$ cat src/rtl/seg_pkg.sv
// Shared constants for the two-digit 7-segment scan stage: segment patterns and slot encoding.
// Segment order {g,f,e,d,c,b,a}, active-low.
package seg_pkg;

  localparam logic [6:0] SEG_OFF  = 7'h7F;
  localparam logic [6:0] SEG_DASH = 7'h3F;

  localparam logic [6:0] DIGIT_SEG [10] = '{
    7'h40, 7'h79, 7'h24, 7'h30, 7'h19,
    7'h12, 7'h02, 7'h78, 7'h00, 7'h10
  };

  typedef enum logic {
    SLOT_ONE = 1'b0,
    SLOT_TWO = 1'b1
  } slot_e;

endpackage

$ cat src/rtl/bcd_seg_scan_if.sv
// Digit inputs from the BCD counter and multiplexed display outputs of bcd_seg_scan.
interface bcd_seg_scan_if;
  logic [3:0] in_ten;
  logic [3:0] in_one;
  logic [6:0] seg;
  logic [1:0] an;
  logic       frame_start;
  logic       bcd_err;

  modport master (
    output in_ten, in_one,
    input  seg, an, frame_start, bcd_err
  );

  modport slave (
    input  in_ten, in_one,
    output seg, an, frame_start, bcd_err
  );
endinterface

$ cat src/rtl/bcd_seg_scan_bcd_to_seg.sv
// Combinational BCD to active-low 7-segment decoder; codes 10-15 show a dash.
module bcd_to_seg
  import seg_pkg::*;
(
  input  logic [3:0] bcd_i,
  output logic [6:0] seg_o
);

  always_comb begin
    seg_o = SEG_DASH;
    if (bcd_i < 4'd10) seg_o = DIGIT_SEG[bcd_i];
  end

endmodule

$ cat src/rtl/bcd_seg_scan.sv
// Two-digit common-anode scan driver with frame-atomic input latching and blanking.
// Optional leading-zero blanking of the tens digit: define BCD_SEG_SCAN_LZB_EN.
module bcd_seg_scan
  import seg_pkg::*;
#(
  parameter int unsigned REFRESH_DIV  = 50000,
  parameter int unsigned BLANK_CYCLES = 500
) (
  input  logic           clk,
  input  logic           reset,
  bcd_seg_scan_if.slave  bus
);

  localparam int unsigned CW = (REFRESH_DIV > 1) ? $clog2(REFRESH_DIV) : 1;
  localparam logic [CW-1:0] CNT_MAX   = CW'(REFRESH_DIV - 1);
  localparam logic [CW-1:0] BLANK_END = CW'(BLANK_CYCLES);

  logic [CW-1:0] cnt_q, cnt_d;
  slot_e         sel_q, sel_d;
  logic [3:0]    sh_ten_q, sh_ten_d, sh_one_q, sh_one_d;
  logic [6:0]    seg_q, seg_d;
  logic [1:0]    an_q, an_d;
  logic          fs_q, fs_d;
  logic          err_q, err_d;
  logic [3:0]    digit;
  logic [6:0]    dec_seg;
  logic          wrap, boundary, blank;

  bcd_to_seg u_dec (
    .bcd_i (digit),
    .seg_o (dec_seg)
  );

  always_ff @(posedge clk or negedge reset) begin
    if (!reset) begin
      cnt_q    <= '0;
      sel_q    <= SLOT_ONE;
      sh_ten_q <= '0;
      sh_one_q <= '0;
      seg_q    <= SEG_OFF;
      an_q     <= '1;
      fs_q     <= 1'b0;
      err_q    <= 1'b0;
    end else begin
      cnt_q    <= cnt_d;
      sel_q    <= sel_d;
      sh_ten_q <= sh_ten_d;
      sh_one_q <= sh_one_d;
      seg_q    <= seg_d;
      an_q     <= an_d;
      fs_q     <= fs_d;
      err_q    <= err_d;
    end
  end

  always_comb begin
    wrap     = (cnt_q == CNT_MAX);
    boundary = wrap && (sel_q == SLOT_TWO);
    cnt_d    = wrap ? '0 : cnt_q + 1'b1;
    sel_d    = sel_q;
    if (wrap) sel_d = (sel_q == SLOT_ONE) ? SLOT_TWO : SLOT_ONE;
    // Inputs are sampled only when the tens slot hands back to the ones slot.
    sh_ten_d = boundary ? bus.in_ten : sh_ten_q;
    sh_one_d = boundary ? bus.in_one : sh_one_q;
    fs_d     = boundary;
    err_d    = err_q || (sh_ten_q > 4'd9) || (sh_one_q > 4'd9);

    digit = (sel_q == SLOT_TWO) ? sh_ten_q : sh_one_q;
    blank = (cnt_q < BLANK_END);
`ifdef BCD_SEG_SCAN_LZB_EN
    if ((sel_q == SLOT_TWO) && (sh_ten_q == 4'd0)) blank = 1'b1;
`else
    blank = blank;
`endif
    an_d  = '1;
    seg_d = SEG_OFF;
    if (!blank) begin
      an_d  = (sel_q == SLOT_TWO) ? 2'b01 : 2'b10;
      seg_d = dec_seg;
    end
  end

  assign bus.seg         = seg_q;
  assign bus.an          = an_q;
  assign bus.frame_start = fs_q;
  assign bus.bcd_err     = err_q;

endmodule

$ cat src/flat_wrapper.sv
// flat-port wrapper written by rule: the top's interface ports become plain ports
module bcd_seg_scan_flat import seg_pkg::*;
#(
  parameter int unsigned REFRESH_DIV  = 50000,
  parameter int unsigned BLANK_CYCLES = 500
)
  (clk, reset, bus_in_ten, bus_in_one, bus_seg, bus_an, bus_frame_start, bus_bcd_err);
  bcd_seg_scan_if bus_i ();
  input  logic clk;
  input  logic reset;
  input wire logic [$bits(bus_i.in_ten)-1:0] bus_in_ten;
  input wire logic [$bits(bus_i.in_one)-1:0] bus_in_one;
  output wire logic [$bits(bus_i.seg)-1:0] bus_seg;
  output wire logic [$bits(bus_i.an)-1:0] bus_an;
  output wire logic [$bits(bus_i.frame_start)-1:0] bus_frame_start;
  output wire logic [$bits(bus_i.bcd_err)-1:0] bus_bcd_err;
  assign bus_i.in_ten = bus_in_ten;
  assign bus_i.in_one = bus_in_one;
  assign bus_seg = bus_i.seg;
  assign bus_an = bus_i.an;
  assign bus_frame_start = bus_i.frame_start;
  assign bus_bcd_err = bus_i.bcd_err;
  bcd_seg_scan #(.REFRESH_DIV(REFRESH_DIV), .BLANK_CYCLES(BLANK_CYCLES)) u_core (.clk(clk), .reset(reset), .bus(bus_i));
endmodule
$ cat config.mk
export PLATFORM = asap7
export DESIGN_NAME = bcd_seg_scan_flat
export DESIGN_NICKNAME = d
export VERILOG_FILES = /design/src/rtl/seg_pkg.sv /design/src/rtl/bcd_seg_scan_if.sv /design/src/rtl/bcd_seg_scan_bcd_to_seg.sv /design/src/rtl/bcd_seg_scan.sv /design/src/flat_wrapper.sv
export SDC_FILE = /design/constraint.sdc
export NUM_CORES = 1
export LEC_CHECK = 0
export BUFFER_PORTS_ARGS = -buffer_cell BUFx2_ASAP7_75t_R
export CAP_MARGIN = 25
export CELL_PAD_IN_SITES_DETAIL_PLACEMENT = 0
export CELL_PAD_IN_SITES_GLOBAL_PLACEMENT = 2
export CORE_MARGIN = 1
export CORE_UTILIZATION = 44
export CORNER = TC
export DETAILED_ROUTE_END_ITERATION = 8
export PLACE_DENSITY_LB_ADDON = 0.1
export SETUP_SLACK_MARGIN = 5.0
export SYNTH_ARGS = -nofsm -noshare
export SYNTH_HDL_FRONTEND = slang
export SYNTH_SLANG_ARGS = --single-unit
$ cat constraint.sdc
# times in ps, capacitances in fF
create_clock -name clk -period 480 [get_ports clk]
set_input_delay 96 -clock clk [delete_from_list [all_inputs] [get_ports clk]]
set_output_delay 96 -clock clk [all_outputs]
set_load 10 [all_outputs]
==> flow_summary.ini, run 1 <==
[critical_path]
r2r_end = u_core.cnt_q[15]
criticalPathCategory = reg2reg
r2r_slack_ps = 199
r2r_cells = 5
required_ps = 517
arrival_ps = 318
reg2reg_from = u_core.cnt_q[2]
crit_path_end_kind = flip-flop
start_kind = flip-flop
crit_fanout = 6

[yosys]
synth.distinct_cells = 30
synthAdderAreaFrac = 0
avgSynthCellArea_um2 = 0.157
synth_xor_area_frac = 0.0756
synth_area_um2 = 25.7
synth_compound_area_frac = 0.132
synth.largest_area_cell = DFFASRHQNx1
synth_comb_area_leader = simple AND/OR/NAND/NOR gates
synth_simple_gate_area_frac = 0.208
synth_async_sr_flop_share = 1.00
ys_warn_count = 1
yosysMostFrequentCell = DFFASRHQNx1
synth_ff_type = DFFASRHQNx1
synth_common_cells = 36 x DFFASRHQNx1, 20 x INVx1, 18 x AO21x1
synth_cells = 163
synth.top_cell.area_share = 0.532
ys_ff_latch = 36
synth_area_leaders = DFFASRHQNx1 53%, AO21x1 6.1%, NOR2x1 4.4%
seq_area_frac_synth = 0.532

[sta]
slew_violations = 0
skew_ps = 5.33
final.setup.tns_ps = 0
period_share = 0.586
finalHoldViolCount = 0
slew_headroom = 0.464
final-setup-viol-count = 0
max_freq_ghz = 3.55
worst_pin_slew_ps = 171
whs_ps = 59.9
period_needed_ps = 281
rsz0062_at_grt = false

[route]
avgRoutedWirePerCell_um = 1.39
drc = 0
num_vias = 1532
via_per_inst = 5.57
drtPass1Iterations = 2
drt_wl_total_um = 382
ant_nets = 0
drt_iter0_drc = 20

[clock_tree]
cts_buffers = 5
cts.path.max_buffers = 2
cts_max_level = 2
cts_tree = built
ctsResizeCount = 0
clk_pin_slew_ps = 31
clock_latency_ps = 52
cts_root_buf = BUFx2
postCtsHoldBufs = 0
clkSinkCount = 36
cts_setup_buffers = 0

[global_routing]
first_global_vias = 1455
grt_pass1_wl_um = 660
grt_max_degree = 37
grtUsageTotal = 0.0570
overflow = 0

[floorplanning]
pin_count = 21
dieArea_um2 = 92.9
core-area_um2 = 55.1
dieHeight_um = 9.64
start_util = 0.466
rows = 27
fp.dieW_um = 9.64

[final_layout]
antenna_cells = 0
area_delta_synth_final_pct = 19.1
nets = 231
layout-drive-gt1-share = 0.317

[place]
numPortBuffers = 20
gp_congestion = 0.541
dp_hpwl_um = 288

[job]
maxCapViolCount = 0

[hold_path]
hold_class = reg2reg
hold_depth = 0
hp-start = u_core.cnt_q[0]
hold_path_end = u_core.cnt_q[0]

[power_and_ir_drop]
leakage_uw = 0.0237
vdd_ir_drop_max_uv = 682
power.density_mw_per_mm2 = 3720

[status]
status = finished, final reports clean
placed cells by master, fill, tap and decap left out, types with 5 or more instances in the layout:
cell	count
DFFASRHQNx1	36
TIEHIx1	36
BUFx2	25
INVx1	20
AO21x1	18
NOR2x1	13
AND2x2	11
OR3x1	7
XOR2x2	7
OR2x2	6
OR4x1	5
sequential cells by signal, indices dropped and copies added, names as in the netlist:
signal / count
u_core.sel_q: 1
u_core.bus.bcd_err: 1
u_core.bus.an: 2
u_core.sh_one_q: 4
u_core.cnt_q: 16
u_core.bus.frame_start: 1
u_core.bus.seg: 7
u_core.sh_ten_q: 4
critical path: stages, from the launching register on:
cell and delay, ps:
DFFASRHQNx1 82, OR4x2 63, OR3x1 45, OR3x1 40, XNOR2x1 14, AND2x2 21
logic make-up (layout without fill, tap and decap cells):
| logic type | Yosys count | after routing |
|---|---|---|
| XOR/XNOR | 12 | 12 |
| other | 1 | 36 |
| AND/OR/NAND/NOR | 55 | 55 |
| flip-flops | 36 | 36 |
| AO/OA/AOI/OAI | 34 | 34 |
| buffers and inverters | 25 | 48 |
layout make-up:
type                       count  area, um2
timing repair buffer          20       1.46
clock buffer                   7      0.714
tap                           54       1.57
sequential                    36       13.6
fill                         310       24.6
tie                           36       1.57
inverter                      21      0.933
multi-input combinational    101       10.7
per-layer routing:
layer  track usage  up-vias  wire length (um)
M7               0        -                 0
M6               0        0                 0
M5          0.0203        0                10
M4          0.0285       13                31
M3           0.106       57               184
M2           0.127      848               156
M1               -      614                 -
metrics by stage:
stage               cells   util  instance area (um2)  power, uW  worst slack [ps]
floorplan             198      -                 27.2       60.7               217
global placement      268  0.542                 29.8       63.7               210
detailed placement    268  0.542                 29.8       63.7               205
CTS                   275  0.554                 30.6        115               199
global route          275  0.554                 30.6        118               195
finish                275  0.554                 30.6        114               199
report_power, final:
part	switching (uW)	internal (uW)
logic	3.95	0.962
clock network	27.5	24.5
registers	0	56.8
total	31.5	82.3
worst max-delay path by stage:
stage	start	endpoint	depth (start not counted)
6_report	u_core.cnt_q[2]	u_core.cnt_q[15]	5
4_1_cts	u_core.cnt_q[2]	u_core.cnt_q[15]	5
5_1_grt	u_core.cnt_q[0]	u_core.cnt_q[15]	5
3_3_place_gp	u_core.cnt_q[0]	u_core.cnt_q[15]	5
3_5_place_dp	u_core.cnt_q[2]	u_core.cnt_q[15]	5
2_1_floorplan	u_core.cnt_q[0]	u_core.cnt_q[15]	5
No activity file was read; power rests on OpenSTA's default activity.
==> run 2, diff against run 1 <==
Settings changed: CORE_UTILIZATION 44 to 37.
Clock period 480 ps to 250 ps, I/O delays scaled along.
==> run 2 against run 1 <==
  * Worst setup slack worse by 200 ps
  * Combinational power up 110%
  * Maximum frequency rose by 13%
  * Sequential share of layout area decreased by 5.0 points
  * Utilization shrank 4.0 points
  * Global-route usage down 0.56 points
  * Die area grew 15%
  * Via count grew 10%
==> flow_summary.ini, run 2 (synthesis results as in run 1) <==
[floorplanning]
dieHeight_um = 10.3
rows = 30
dieArea_um2 = 107
pin_count = 21
start_util = 0.383
fp.dieW_um = 10.3
core-area_um2 = 66.9

[sta]
period_share = 1.00
worst_pin_slew_ps = 82.4
period_needed_ps = 250
max_freq_ghz = 4.00
slew_headroom = 0.742
skew_ps = 4.24
finalHoldViolCount = 0
rsz0062_at_grt = true
final-setup-viol-count = 0
fin_ws_ps = 0.0530
slew_violations = 0

[place]
dp.cells = 297
pre_cts_slack_ps = -0.224
numPortBuffers = 20
gp_congestion = 0.586
dp_hpwl_um = 328

[route]
drt_wl_total_um = 437
drt_iter0_drc = 18
routed-wl-m4_um = 24
via_per_inst = 5.28
ant_nets = 0
drt-m2-wl_um = 187
drtPass1Iterations = 2
avgRoutedWirePerCell_um = 1.37
m3_length_um = 215
num_vias = 1691
drc = 0

[global_routing]
grtUsageTotal = 0.0514
first_global_vias = 1580
grt_max_degree = 22
overflow = 0
grt_pass1_wl_um = 715

[power_and_ir_drop]
leakage_uw = 0.0324
power.density_mw_per_mm2 = 6220
vdd_ir_drop_max_uv = 2120

[critical_path]
required_ps = 286
criticalPathCategory = reg2reg
crit_fanout = 4
r2r_slack_ps = 0.05
start_kind = flip-flop
crit_path_end_kind = flip-flop
arrival_ps = 286

[final_layout]
largest_reg_flops = 16
fill_cells = 375
layout-drive-gt1-share = 0.431
nets = 269
antenna_cells = 0
area_delta_synth_final_pct = 34.1
top_register = u_core.cnt_q
mostFrequentLayoutCells = 36 x DFFASRHQNx1, 36 x TIEHIx1, 33 x BUFx3, 27 x BUFx2, 20 x INVx1
fin_cells = 320

[clock_tree]
cts_tree = built
cts_max_level = 2
clkSinkCount = 36
cts_root_buf = BUFx2
cts.path.max_buffers = 2
cts_buffers = 5
clk_pin_slew_ps = 31
clock_latency_ps = 51

[hold_path]
hold_class = in2async

[status]
status = finished, final reports clean

[job]
maxCapViolCount = 0
-- run 2: changes by cell type in the layout (fill, tap and decap cells not counted) --
cell,change
AO21x2,+2
BUFx3,+33
BUFx2,+2
NOR2x1,-1
BUFx8,-1
NOR2x2,+1
BUFx6f,+5
AO21x1,-2
-- run 2: worst max-delay path: stages (launching register included) --
cell,delay [ps]
DFFASRHQNx1,76
OR4x1,52
OR2x2,30
OR3x1,39
XOR2x2,37
-- run 2: worst paths after layout --
kind,from,end,cells after the start
max,u_core.cnt_q[5],u_core.cnt_q[11],4
max in group asynchronous,reset,u_core.bus.an[0],2
min,reset,u_core.sh_ten_q[3],1
max reg2reg,u_core.cnt_q[5],u_core.cnt_q[11],4
min reg2reg,u_core.bus.bcd_err,u_core.bus.bcd_err,2
min in group clk,bus_in_ten[3],u_core.sh_ten_q[3],2
-- run 2: cell type report --
class,instances,area (um2),area share
Clock buffer,8,0.685,0.0199
Inverter,21,0.933,0.0271
Multi-Input combinational cell,101,10.7,0.312
Sequential cell,36,13.6,0.397
Tap cell,60,1.75,0.0508
Tie cell,36,1.57,0.0458
Timing Repair Buffer,58,5.07,0.147
-- run 2: power breakdown --
part / total, uW / switching, uW / internal [uW]
combinational: 10.3 / 7.83 / 2.41
sequential: 109 / 0 / 109
clock: 94.6 / 53.2 / 41.5
-- run 2: per-stage QoR --
| step | hold WS, ps | total power, uW | TNS (ps) | util | area [um2] |
|---|---|---|---|---|---|
| 3_5_place_dp | 64.1 | 123 | -0.224 | 0.480 | 32.1 |
| 2_1_floorplan | 23.3 | 116 | -41.5 | - | 27.2 |
| 3_3_place_gp | 63.1 | 123 | 0 | 0.480 | 32.1 |
| 6_report | 3.05 | 214 | 0 | 0.514 | 34.4 |
| 4_1_cts | 1.92 | 216 | 0 | 0.504 | 33.7 |
| 5_1_grt | 0.581 | 222 | -55.6 | 0.514 | 34.4 |
-- run 2: per-layer routing --
metal / share of wire / GRT usage
M2: 0.43 / 0.117
M3: 0.49 / 0.0995
M4: 0.055 / 0.0195
M5: 0.023 / 0.0152
M6: 0 / 0
M7: 0 / 0
-- run 2: timing repair --
| item | CTS | global route |
|---|---|---|
| hold buffers | 0 | 0 |
| gates resized for setup | 3 | 5 |
| pin swaps | 9 | 17 |
| setup buffers | 9 | 5 |
| setup endpoints to repair | 20 | 21 |
| cloned | 0 | 1 |
